**src/rtl/clock_divider_prog.sv**
```systemverilog
// NCH independent programmable clock-enable dividers (divisor D, high-time H).
// New settings wait in a pending slot and switch over at a period boundary, disable or sync.
module clock_divider_prog #(
  parameter int NCH          = 4,
  parameter int DW           = 16,
  parameter int DEFAULT_DIV  = 16,
  parameter int DEFAULT_HIGH = 8,
  localparam int CW          = (NCH > 1) ? $clog2(NCH) : 1
) (
  input  logic           clk,
  input  logic           rst,
  input  logic [NCH-1:0] en,
  input  logic           sync,
  input  logic           wr_en,
  input  logic [CW-1:0]  wr_ch,
  input  logic [DW-1:0]  wr_div,
  input  logic [DW-1:0]  wr_high,
  output logic [NCH-1:0] clk_out,
  output logic [NCH-1:0] tick,
  output logic [NCH-1:0] pending,
  output logic           wr_err
);

  logic [DW-1:0]  cnt_q   [NCH];
  logic [DW-1:0]  cnt_d   [NCH];
  logic [DW-1:0]  div_q   [NCH];
  logic [DW-1:0]  div_d   [NCH];
  logic [DW-1:0]  high_q  [NCH];
  logic [DW-1:0]  high_d  [NCH];
  logic [DW-1:0]  pdiv_q  [NCH];
  logic [DW-1:0]  pdiv_d  [NCH];
  logic [DW-1:0]  phigh_q [NCH];
  logic [DW-1:0]  phigh_d [NCH];

  logic [NCH-1:0] pend_q, pend_d;
  logic [NCH-1:0] clk_out_q, clk_out_d;
  logic [NCH-1:0] tick_q, tick_d;
  logic [NCH-1:0] at_end, apply, wr_hit;
  logic           wr_ok;
  logic           wr_err_q, wr_err_d;

  assign wr_ok = wr_en
              && (32'(wr_ch) < 32'(NCH))
              && (wr_div >= DW'(2))
              && (wr_high != '0)
              && (wr_high < wr_div);

  // A pending setting is handed over whenever the counter is (re)started at zero.
  for (genvar g = 0; g < NCH; g++) begin : g_ch
    assign at_end[g] = (cnt_q[g] == div_q[g] - DW'(1));
    assign apply[g]  = pend_q[g] && (sync || !en[g] || at_end[g]);
    assign wr_hit[g] = wr_ok && (32'(wr_ch) == 32'(g));
  end

  always_comb begin
    clk_out_d = '0;
    tick_d    = '0;
    pend_d    = pend_q;
    wr_err_d  = wr_en && !wr_ok;
    for (int i = 0; i < NCH; i++) begin
      cnt_d[i]   = cnt_q[i];
      div_d[i]   = div_q[i];
      high_d[i]  = high_q[i];
      pdiv_d[i]  = pdiv_q[i];
      phigh_d[i] = phigh_q[i];

      if (sync || !en[i]) begin
        cnt_d[i] = '0;
      end else begin
        clk_out_d[i] = (cnt_q[i] < high_q[i]);
        tick_d[i]    = (cnt_q[i] == '0);
        cnt_d[i]     = at_end[i] ? '0 : cnt_q[i] + DW'(1);
      end

      if (apply[i]) begin
        div_d[i]  = pdiv_q[i];
        high_d[i] = phigh_q[i];
        pend_d[i] = 1'b0;
      end

      // A write on the handover edge only refills the pending slot.
      if (wr_hit[i]) begin
        pdiv_d[i]  = wr_div;
        phigh_d[i] = wr_high;
        pend_d[i]  = 1'b1;
      end
    end
  end

  always_ff @(posedge clk or posedge rst) begin
    if (rst) begin
      for (int i = 0; i < NCH; i++) begin
        cnt_q[i]   <= '0;
        div_q[i]   <= DW'(DEFAULT_DIV);
        high_q[i]  <= DW'(DEFAULT_HIGH);
        pdiv_q[i]  <= DW'(DEFAULT_DIV);
        phigh_q[i] <= DW'(DEFAULT_HIGH);
      end
      pend_q    <= '0;
      clk_out_q <= '0;
      tick_q    <= '0;
      wr_err_q  <= 1'b0;
    end else begin
      for (int i = 0; i < NCH; i++) begin
        cnt_q[i]   <= cnt_d[i];
        div_q[i]   <= div_d[i];
        high_q[i]  <= high_d[i];
        pdiv_q[i]  <= pdiv_d[i];
        phigh_q[i] <= phigh_d[i];
      end
      pend_q    <= pend_d;
      clk_out_q <= clk_out_d;
      tick_q    <= tick_d;
      wr_err_q  <= wr_err_d;
    end
  end

  assign clk_out = clk_out_q;
  assign tick    = tick_q;
  assign pending = pend_q;
  assign wr_err  = wr_err_q;

endmodule
```
**config.mk**
```make
export PLATFORM = asap7
export DESIGN_NAME = clock_divider_prog
export DESIGN_NICKNAME = d
export VERILOG_FILES = /design/src/rtl/clock_divider_prog.sv
export SDC_FILE = /design/constraint.sdc
export NUM_CORES = 1
export LEC_CHECK = 0
export ABC_AREA = 1
export BUFFER_PORTS_ARGS = -buffer_cell BUFx4_ASAP7_75t_R
export CAP_MARGIN = 20
export CORE_UTILIZATION = 45
export CORNER = TC
export CTS_CLUSTER_DIAMETER = 20
export DETAILED_ROUTE_END_ITERATION = 12
export GPL_ROUTABILITY_DRIVEN = 0
export SYNTH_ARGS = -nofsm -noshare
export SYNTH_HDL_FRONTEND = slang
export SYNTH_SLANG_ARGS = --single-unit
export TNS_END_PERCENT = 5
```
**constraint.sdc**
```tcl
# times in ps, capacitances in fF
create_clock -name clk -period 2210 [get_ports clk]
set_clock_uncertainty 20 [all_clocks]
set_input_delay 331.5 -clock clk [delete_from_list [all_inputs] [get_ports clk]]
set_output_delay 331.5 -clock clk [all_outputs]
set_load 5 [all_outputs]
```
# Word level (Yosys, flattened, before mapping)
# Cells that the tools add are included.
[classes] n_addsub=8 magnitude_cmp=6 n_eq_ne=7 n_mux=24 reduce_logical=35
[op_table] cell="$mux 16" n=8
[op_table] cell="$lt 16x16->1" n=5
[op_table] cell="$add 16x1->16 const B" n=4
[op_table] cell="$eq 16x16->1" n=4
[op_table] cell="$logic_not 16->1" n=4
[op_table] cell="$sub 16x1->16 const B" n=4
[op_table] cell="$ge 16x2->1 const B" n=1
[op_table] cell="$mux 1" n=16
[op_table] cell="$reduce_bool 16->1" n=1
[op_table] cell="$logic_and 1x1->1" n=12
[op_table] cell="$logic_or 1x1->1" n=8
[op_table] cell="$reduce_bool 2->1" n=4
[op_table] cell="$logic_not 1->1" n=5
[op_table] cell="$eq 2x2->1 const B" n=2
[op_table] cell="$eq 2x1->1 const B" n=1
[op_table] cell="$logic_not 2->1" n=1
[word_totals] ff_bits=333 input_bits=42

# Logic depth before layout (Yosys ltp)
# Gate-level depths: netlist (run 1).
[logic_depth] ltp_word=6 mapped_depth=16 depth_no_buf=13

# Worst setup path before layout (run 1)
# OpenSTA, ideal clock, no wires.
[synth_path] path_kind="input -> register" startpoint="input wr_high[3]" endpoint="register pdiv_q[0] (netlist bit)" setup_ps=23.6 arrival_time_ps=611.7 required_ps=2166.4 setup_slack_ps=1554.7 stages=13 n_path_buf=3 cell_sequence="BUFx2 > XNOR2x2 > AND3x1 > AOI21x1 > OAI21x1 > AOI21x1 > OAI21x1 > AOI21x1 > INVx1 > BUFx2 > BUFx2 > OAI21x1 > NAND2x1"
[synth_between] elab_chain_cells=4 elab_cells_between_ends=5 classes_between="1 x order compare; 4 x reduce/logical"
[synth_rtl] item="from (decl)" line="17" text="input logic [DW-1:0] wr_high,"
[synth_rtl] item="parallel branches: the longest is 2 deep, another holds $lt 16x16->1"
[synth_rtl] item="$logic_and 1x1->1 *" line="46" text="&& (wr_high < wr_div);"
[synth_rtl] item="$logic_and 1x1->1 *" line="52" text="assign wr_hit[g] = wr_ok && (32'(wr_ch) == 32'(g));"
[synth_rtl] item="to (signal, indexed assignment)" line="96" text="pdiv_q[i] <= DW'(DEFAULT_DIV);"
[synth_rtl] item="to (signal, indexed assignment)" line="108" text="pdiv_q[i] <= pdiv_d[i];"
[synth_rtl] item="to (decl)" line="30" text="logic [DW-1:0] pdiv_q [NCH];"
# Every way passes the cells marked *.
# A chain may end at the register's enable or synchronous reset.

# Worst setup path after layout (run 1)
[layout_path] startpoint="register pend_q[0] (netlist: pending[0])" endpoint="output pending[0]"
[layout_lines] item="from (decl)" line="35" text="logic [NCH-1:0] pend_q, pend_d;"
[layout_lines] item="from (signal assigned)" line="111" text="pend_q <= pend_d;"
[layout_lines] item="to (decl)" line="20" text="output logic [NCH-1:0] pending,"
# No word-level cell between the ends.

==> results of run 1 <==
state kept, by name (all words and copies together), names as in the netlist:
signal and flops:
pdiv_q 64, cnt_q 64, pending 4, tick 4, high_q 64, wr_err 1, div_q 64, clk_out 4
phigh_q 64
per-layer routing:
| layer | GRT usage [%] | part of all wire (%) | routed length [um] | vias up |
|---|---|---|---|---|
| M7 | 0 | 0 | 0 | - |
| M6 | 0 | 0 | 0 | 0 |
| M5 | 1.37 | 1.8 | 124 | 2 |
| M4 | 1.37 | 6.7 | 451 | 69 |
| M3 | 19.6 | 51 | 3450 | 729 |
| M2 | 23.0 | 40 | 2690 | 12200 |
| M1 | - | - | - | 8095 |
cells in the final DEF (no fill, tap or decap), types with 34 or more instances in the layout:
cell type and count:
AND2x2 37, AND3x1 60, AOI21x1 63, BUFx4 54, DFFASRHQNx1 333, INVx1 425, NAND2x1 345, NAND2x2 36
NAND3x1 246, NOR2x1 162, NOR3x1 49, OAI21x1 274, OR3x1 34, TIEHIx1 333, XOR2x2 84
layout make-up:
class | count | area, um^2 | share of cell area, %
clock buffers | 29 | 7.35 | 1.99
clock inverters | 7 | 0.554 | 0.150
inverters | 436 | 19.3 | 5.23
multi-input cells | 1570 | 184 | 50.0
flip-flops and latches | 333 | 126 | 34.2
well taps | 256 | 7.46 | 2.02
tie cells | 333 | 14.6 | 3.95
repair buffers | 82 | 8.84 | 2.40
power groups by stage:
stage	clock network (mW)	registers [mW]	logic, mW
floorplan	0	0.230	0.282
global placement	0	0.235	0.299
detailed placement	0	0.235	0.303
CTS	0.137	0.232	0.304
global route	0.142	0.234	0.319
finish	0.136	0.231	0.302
worst max-delay path, delay by kind of cell, from the launching register on:
| kind | cells | cell delay, ps |
|---|---|---|
| buffers and inverters | 3 | 266 |
| DFF | 1 | 55 |
per-stage QoR:
| stage | utilization [%] | setup slack (ps) | instances | hold WS (ps) |
|---|---|---|---|---|
| 6_report | 48.5 | 1432 | 3046 | 47.3 |
| 3_3_place_gp | 47.3 | 1378 | 3006 | 48.2 |
| 4_1_cts | 48.5 | 1423 | 3044 | 47.9 |
| 2_1_floorplan | - | 570 | 2841 | 46.4 |
| 5_1_grt | 48.5 | 1409 | 3046 | 49.9 |
| 3_5_place_dp | 47.4 | 1419 | 3008 | 48.4 |
path summary, 6_finish.rpt:
check	start	end	depth (start not counted)
min in group asynchronous	rst	phigh_q[34]	2
worst max register to register	div_q[20]	high_q[29]	12
worst min register to register	phigh_q[9]	phigh_q[9]	3
worst min-delay path	phigh_q[9]	phigh_q[9]	3
worst max-delay path	pending[0]	pending[0]	3
max in group asynchronous	rst	pdiv_q[52]	4
kinds of logic (layout without fill, tap and decap cells):
kind of cell	count (synthesis)	in the layout	share of synthesized area, %
compound gates	427	427	14.6
xor+xnor	113	113	5.29
fa+ha+maj	7	7	0.267
buf+inv	605	554	9.57
flops	333	333	36.7
other cells	1	333	0.0127
simple gates	1023	1023	33.6
==> metrics.md, run 1 <==
| Metric | Value |
|---|---|
| Initial DRC Count | 400 |
| Leakage | 228 nW |
| Ys flop type | DFFASRHQNx1 |
| Fillers | 3935 |
| Clk slew on worst S/H paths | approximately 17 ps |
| Avg Inst Size Synth | 0.137 um^2 |
| Fmax | between 1 and 1.5 GHz |
| Max IR drop VDD | 0.000697 V |
| Post-synth ARST share | 100% |
| WP data required | 1859 ps |
| Vias | 21100 |
| Core box area | 760 um^2 |
| Layout cell share with drive strength beyond 1 | 13.0% |
| I/O Buffers | 54 |
| Comb pwr share | a little under half |
| Slew HR | 10.7% |
| Routed len/inst | 2.20 um |
| CTS max path bufs | 3 |
| Worst R2R Setup Slack | 1649 ps |
| Fin nets | 2819 |
| CP arrival | 427 ps |
| Root buf cell | BUFx8 |
| Top-count cell post-synth | INVx1 |
| Die area | just under 900 um^2 |
| Critical Path Start Type | flip-flop |
| Worst-Skew Late Latency | 94 ps |
| Crit-path max cell delay | 118 ps |
| Synth Register Bits | about 330 |
| Setup TNS | 0 ps |
| Die width | 29.6 um |
| Pwr/cell area | roughly 1800 mW/mm^2 |
| Synth cell types | 42 |
| Sw Ratio | 41.8% |
| Ranking of synthesized cells by area | DFFASRHQNx1, NAND3x1, OAI21x1 |
| # hold bufs at CTS | 0 |
| First-pass GRT wire length | 10.5 mm |
| GRT Total Usage | a little under a tenth |
| Power after layout | 0.669 mW |
| Initial core utilization | 45.2% |
| Vias per cell | 6.91 |
| Drt pass-1 iters | 7 |
| Die Ht | 29.6 um |
| Post-DP HPWL | between 5 and 6 mm |
| CTS buffer count | 21 |
| Worst min-delay path class | reg2reg |
| Post-synthesis cell count | 2509 |
| WL final | 6.71 mm |
| Aggregate global routing overflow | 0 |
| ANT nets after route | 0 |
| Status | completed |
| Max cap viols | 0 |
| Ys Warns | 1 |
| Syn Std Cell Area | 344 um^2 |
| TritonCTS clock tree | built |
| Clk pwr share | 20.3% |
| RSZ-0062 raised after global routing | no |
| Crit-path max FO | 34 |
| Final setup viols | 0 |
| CTS sink cnt | 333 |
| Boundary Pins | 55 |
| Htree depth | 1 |
| Final instance area | 369 um^2 |
| Max Slew Vio Count | 0 |
| CTS-repair resized insts | 0 |
| Sequential power share | 34.6% |
| Post-CTS Repair Setup Buffers | 0 |
| Fin crit share | 35.2% |
| Post-route DRC | 0 |
| P_sw | 0.279 mW |
| Area Overhead vs Synth | 7.32% |
| Internal power | approximately 0.39 mW |
| Inserted Diodes | 0 |
| Row cnt | 102 |
| Sequential share of the synthesized area | between 30% and 40% |
| Worst-Margin Slew | 286 ps |
| Fin crit period | around 780 ps |
| Placed instance area | 360 um^2 |
| Final hold vios | 0 |
| CP Class | reg2out |
| Top-area cell type share of the netlist area | 36.7% |
| Top cells by count, synth | INVx1, NAND2x1, DFFASRHQNx1, OAI21x1, NAND3x1 |
| CP cell instances | BUFx3 -> INVx2 -> BUFx4 |
| Post-synth top area cell | DFFASRHQNx1 |
| Critical Path Slowest Stage Cell | INVx2 |
| Critical Path Sink Type | output port |
| Number of global-route vias before repair | 19300 |
| Maximum number of pins on one net before global-route repair | 130 |
(Power assumes the default switching activity.)
==> run 2, diff against run 1 <==
Clock period 2210 ps to 723 ps, I/O delays scaled along.
==> run 2 against run 1 <==
Final cell count about the same. Critical path depth up 1. Worst setup slack got worse by 1200 ps. Core utilization up 0.11 points. Count of clock-buffer cells in the layout is 4 higher. Clock power rose to 3.2 times the previous value. Critical path type unchanged. Cell area is 0.22% higher. Routed wire length is 1.2% higher. Die area stayed put. The flow now finishes with violations (slew limit). Largest power group unchanged. Sequential share of layout area down 0.074 points. Sequential power grew to 3.1 times the previous value. Worst hold slack got worse by 27 ps.
==> metrics.md, run 2 (synthesized netlist as in run 1, its figures left out) <==
| Metric | Value |
|---|---|
| Worst-Skew Late Latency | 93 ps (about the same) |
| Critical Path Sink Type | output port |
| Max IR drop VDD | 0.00256 V (+270%) |
| Pwr/cell area | 5600 mW/mm^2 (+210%) |
| Row cnt | 102 (unchanged) |
| WL M3 | 3.61 mm (+4.6%) |
| Setup TNS | 0 ps (unchanged) |
| CTS buffer count | 21 (unchanged) |
| Worst hold slack | 20.0 ps (-27.3 ps) |
| Critical Path Start Type | flip-flop |
| Fin crit share | 72.3% |
| Final hold vios | 0 (unchanged) |
| Initial DRC Count | 361 (-9.8%) |
| # hold bufs at CTS | 0 (unchanged) |
| Vias per cell | 6.96 (+0.68%) |
| Max Slew Vio Count | 24 (+24) |
| Root buf cell | BUFx8 |
| Number of global-route vias before repair | 20100 (+4.1%) |
| Fmax | 1.91 GHz |
| CP arrival | 394 ps (-33 ps) |
| Boundary Pins | 55 (unchanged) |
| Inserted Diodes | 0 (unchanged) |
| Post-CTS Repair Setup Buffers | 0 (unchanged) |
| M2 WL | 2.66 mm (-1.0%) |
| Post-DP HPWL | 4.85 mm (-3.2%) |
| ANT nets after route | 0 (unchanged) |
| Layout cell share with drive strength beyond 1 | 13.1% (+0.093 points) |
| CTS-repair resized insts | 0 (unchanged) |
| Fillers | 3988 (+1.3%) |
| WP data required | 595 ps (-1264 ps) |
| M4 wire length | 417 um (-7.5%) |
| Power after layout | 2.07 mW (+210%) |
| I/O Buffers | 54 (unchanged) |
| Critical Path Slowest Stage Cell | BUFx3 |
| Most frequent cells in the layout | INVx1, NAND2x1, DFFASRHQNx1, TIEHIx1, OAI21x1 |
| Crit-path max FO | 34 (unchanged) |
| Area Overhead vs Synth | 7.55% |
| Crit-path max cell delay | 79 ps (-39 ps) |
| Die width | 29.6 um (unchanged) |
| Die Ht | 29.6 um (unchanged) |
| Drt pass-1 iters | 4 (-3) |
| GRT Total Usage | 9.47% (+0.16 points) |
| Clk slew on worst S/H paths | 16 ps (about the same) |
| RSZ-0062 raised after global routing | no |
| Fin crit period | between 500 and 600 ps |
| TritonCTS clock tree | built |
| Commonest non-fill, non-tap cell in the layout | INVx1 |
| Vias | 21200 (+0.78%) |
| Worst min-delay path class | in2async |
| Final Core Density | 48.6% (+0.11 points) |
| Die area | 878 um^2 (unchanged) |
| Core box area | 760 um^2 (unchanged) |
| Leakage | 228 nW (+0.37%) |
| WL final | 6.79 mm (+1.2%) |
| CTS max path bufs | 3 (unchanged) |
| Maximum number of pins on one net before global-route repair | 130 (unchanged) |
| Fin nets | 2821 (+0.071%) |
| Crit path top cell by count | BUFx3 |
| Failing checks | slew limit |
| Htree depth | 1 (unchanged) |
| Post-route DRC | 0 (unchanged) |
| Aggregate global routing overflow | 0 (unchanged) |
| Slew HR | -2.51% (-13 points) |
| Status | finished with violations |
| Routed len/inst | 2.23 um (+1.1%) |
| Initial core utilization | 45.2% (unchanged) |
| Worst-Margin Slew | 328 ps (+42.2 ps) |
| Final setup viols | 0 (unchanged) |
| First-pass GRT wire length | 10.7 mm (+1.6%) |
| CP cell instances | BUFx3 -> INVx2 -> BUFx3 -> BUFx4 |
| Max cap viols | 0 (unchanged) |
| CTS sink cnt | 333 (unchanged) |
| CP Class | reg2out |
==> run 2: routing by layer <==
| layer | global-route usage [%] | part of all wire (%) | up-vias |
|---|---|---|---|
| M7 | 0 | 0 | - |
| M6 | 0 | 0 | 0 |
| M5 | 1.24 | 1.6 | 0 |
| M4 | 1.35 | 6.1 | 61 |
| M3 | 20.8 | 53 | 732 |
| M2 | 22.4 | 39 | 12300 |
| M1 | - | - | 8099 |
==> run 2: path summary, 6_finish.rpt <==
check / slack, ps / cells past startpoint / to / start
hold reg to reg: 47 / 3 / pdiv_q[44] / pdiv_q[44]
setup / recovery: 200 / 4 / pending[2] / pending[2]
max in group asynchronous: 450 / 3 / high_q[3] / rst
setup reg to reg: 204 / 13 / div_q[5] / div_q[1]
min in group clk: 25 / 2 / wr_err / wr_en
hold / removal: 20 / 2 / phigh_q[27] / rst
==> run 2: layout make-up <==
type                            instances  area (um^2)  area share [%]
Inverter                              436         19.4            5.25
Timing Repair Buffer                   84         8.60            2.33
Multi-Input combinational cell       1570          184            49.9
Clock inverter                          4        0.642           0.174
Tap cell                              256         7.46            2.02
Sequential cell                       333          126            34.2
Clock buffer                           33         8.19            2.22
Tie cell                              333         14.6            3.94
==> run 2: stage by stage <==
step	std cells	area (um^2)	worst slack [ps]
5_1_grt	3049	369	181
3_3_place_gp	3012	361	199
2_1_floorplan	2841	358	161
6_report	3049	369	200
4_1_cts	3049	369	199
3_5_place_dp	3012	361	194
==> run 2: worst max-delay path, delay by kind of cell (launching register included) <==
family | cells | cell delay (ps)
buffers and inverters | 4 | 222
DFF | 1 | 55
==> run 2: where the power goes <==
| group | switching [mW] | leakage, nW | internal, mW |
|---|---|---|---|
| registers | 0.0971 | 53.7 | 0.610 |
| clock network | 0.202 | 13.1 | 0.239 |
| logic | 0.557 | 162 | 0.364 |
| total | 0.857 | 228 | 1.21 |
==> run 3, diff against run 2 <==
Clock period 723 ps to 550 ps, I/O delays scaled along.
==> run 3 against run 2 <==
The run now ends clean. Count of clock-buffer cells in the layout down 5. Die area unchanged. Core utilization up 0.12 points. Worst setup slack worse by 130 ps. Power up 30%. Sequential share of layout area down 0.085 points. Clock power up 26%. Final cell count up 0.43%. Combinational power up 31%. Highest routed layer unchanged.
==> metrics.md, run 3 (synthesized netlist as in run 1, its figures left out) <==
| Metric | Value |
|---|---|
| Worst-Margin Slew | 288 ps (-39.9 ps) |
| Commonest non-fill, non-tap cell in the layout | INVx1 |
| Max Slew Vio Count | 0 (-100%) |
| Status | completed |
| Worst hold slack | 2.70 ps (-17.3 ps) |
| Worst-Skew Late Latency | 93 ps (about the same) |
| Post-DP HPWL | 4.84 mm (-0.16%) |
| Most frequent cells in the layout | INVx1, NAND2x1, DFFASRHQNx1, TIEHIx1, OAI21x1 |
| M2 WL | 2.55 mm (-4.2%) |
| Vias per cell | 6.90 (-0.88%) |
| Final hold vios | 0 (unchanged) |
| First-pass GRT wire length | 10.6 mm (-0.54%) |
| Pwr/cell area | 7280 mW/mm^2 (+30%) |
| Die width | 29.6 um (unchanged) |
| CTS-repair resized insts | 0 (unchanged) |
| Crit-path max FO | 18 (-47%) |
| Fmax | 2.07 GHz |
| Die area | 878 um^2 (unchanged) |
| Worst R2R Setup Slack | 66 ps (-138 ps) |
| Aggregate global routing overflow | 0 (unchanged) |
| Root buf cell | BUFx8 |
| Leakage | 230 nW (+0.55%) |
| Initial DRC Count | 301 (-17%) |
| CTS max path bufs | 3 (unchanged) |
| WP data required | 600 ps (+6 ps) |
| Initial core utilization | 45.2% (unchanged) |
| Max cap viols | 0 (unchanged) |
| Drt pass-1 iters | 4 (unchanged) |
| Fin nets | 2834 (+0.46%) |
| Die Ht | 29.6 um (unchanged) |
| Boundary Pins | 55 (unchanged) |
| Clk slew on worst S/H paths | 17 ps (about the same) |
| Fillers | 4001 (+0.33%) |
| Worst Setup EP | div_q[46] |
| Slew HR | 9.96% (+12 points) |
| Final Core Density | 48.7% (+0.12 points) |
| Fin crit share | 88.0% |
| CP startpoint | div_q[33] |
| Row cnt | 102 (unchanged) |
| Fin crit period | 484 ps |
| Max IR drop VDD | 0.00263 V (+2.8%) |
| Routed len/inst | 2.20 um (-1.3%) |
| CP arrival | 534 ps (+140 ps) |
| RSZ-0062 raised after global routing | no |
| Area Overhead vs Synth | 7.82% |
| Power after layout | 2.70 mW (+30%) |
| I/O Buffers | 54 (unchanged) |
| Critical Path Sink Type | flip-flop |
| TritonCTS clock tree | built |
| Number of global-route vias before repair | 20300 (+1.1%) |
| Maximum number of pins on one net before global-route repair | 126 (-3.1%) |
| Worst min-delay path class | in2async |
| Reg-to-reg endpoint | div_q[46] |
| Layout cell share with drive strength beyond 1 | 13.5% (+0.40 points) |
| M4 wire length | 486 um (+17%) |
| ANT nets after route | 0 (unchanged) |
| # placed instances | 3023 (+0.37%) |
| Final setup viols | 0 (unchanged) |
| GRT Total Usage | 9.41% (-0.067 points) |
| WL final | 6.73 mm (-0.90%) |
| CTS sink cnt | 333 (unchanged) |
| Post-route DRC | 0 (unchanged) |
| Core box area | 760 um^2 (unchanged) |
| Critical Path Start Type | flip-flop |
| CP Class | reg2reg |
| R2r startpoint | div_q[33] |
| Setup TNS | 0 ps (unchanged) |
| Reg2Reg Depth | 12 (-1) |
| Non-Filler Instances | 3062 (+0.43%) |
| Htree depth | 1 (unchanged) |
| CTS buffer count | 21 (unchanged) |
| Vias | 21100 (-0.46%) |
| WL M3 | 3.58 mm (-0.80%) |
| Inserted Diodes | 0 (unchanged) |
-- run 3: cell types whose count changed in the layout (fill, tap and decap cells not counted), moves of 2 or more --
| cell | before | now |
|---|---|---|
| BUFx10 | 8 | 3 |
| BUFx3 | 23 | 31 |
| INVx4 | 2 | 5 |
| BUFx8 | 4 | 7 |
| INVx6 | 2 | 0 |
| INVx3 | 0 | 4 |
| BUFx6f | 6 | 9 |
-- run 3: per-layer routing --
layer,vias up,track usage (%),part of all wire (%)
M7,-,0,0
M6,0,0,0
M5,0,1.17,1.8
M4,88,2.05,7.2
M3,735,21.0,53
M2,12200,21.3,38
M1,8124,-,-
-- run 3: worst max-delay path: stages, from the launching register on --
cell and delay (ps):
DFFASRHQNx1 91, NAND2x2 31, NOR2x1 32, AND3x1 44
NAND2x1 23, XOR2x2 38, NAND2x1 10, NOR2x1 12
NAND2x1 11, OAI21x1 54, BUFx6f 46, NAND3x1 17
NAND2x1 14
-- run 3: report_power, final --
| group | total, mW | switching [mW] | internal (mW) |
|---|---|---|---|
| combinational | 1.21 | 0.733 | 0.480 |
| sequential | 0.927 | 0.126 | 0.801 |
| clock | 0.557 | 0.265 | 0.292 |
-- run 3: stage by stage --
step           instance area (um^2)  setup WS (ps)
2_1_floorplan                   358           14.3
3_3_place_gp                    362           76.3
3_5_place_dp                    362           68.8
4_1_cts                         370           67.4
5_1_grt                         370           48.9
6_report                        370           66.0
-- run 3: layout make-up --
| type | count | area, um^2 | share of cell area (%) |
|---|---|---|---|
| Sequential cell | 333 | 126 | 34.1 |
| Tie cell | 333 | 14.6 | 3.93 |
| Timing Repair Buffer | 97 | 9.89 | 2.67 |
| Clock inverter | 9 | 0.991 | 0.268 |
| Inverter | 436 | 19.4 | 5.24 |
| Clock buffer | 28 | 7.48 | 2.02 |
| Tap cell | 256 | 7.46 | 2.02 |
| Multi-Input combinational cell | 1570 | 184 | 49.8 |
-- run 3: how the worst min path moves through the flow --
stage | startpoint | end | slack (ps) | depth (start not counted)
global route | rst | pdiv_q[25] | 8 | 3
detailed placement | pdiv_q[12] | pdiv_q[12] | 48 | 3
floorplan | pdiv_q[0] | pdiv_q[0] | 46 | 3
CTS | wr_high[1] | phigh_q[33] | 8 | 3
global placement | pdiv_q[30] | pdiv_q[30] | 48 | 3
finish | rst | phigh_q[63] | 3 | 3
-- run 3: what timing repair did --
item,in CTS,in global routing
setup buffers,0,0
hold endpoints to repair,29,0
hold buffers,2,0
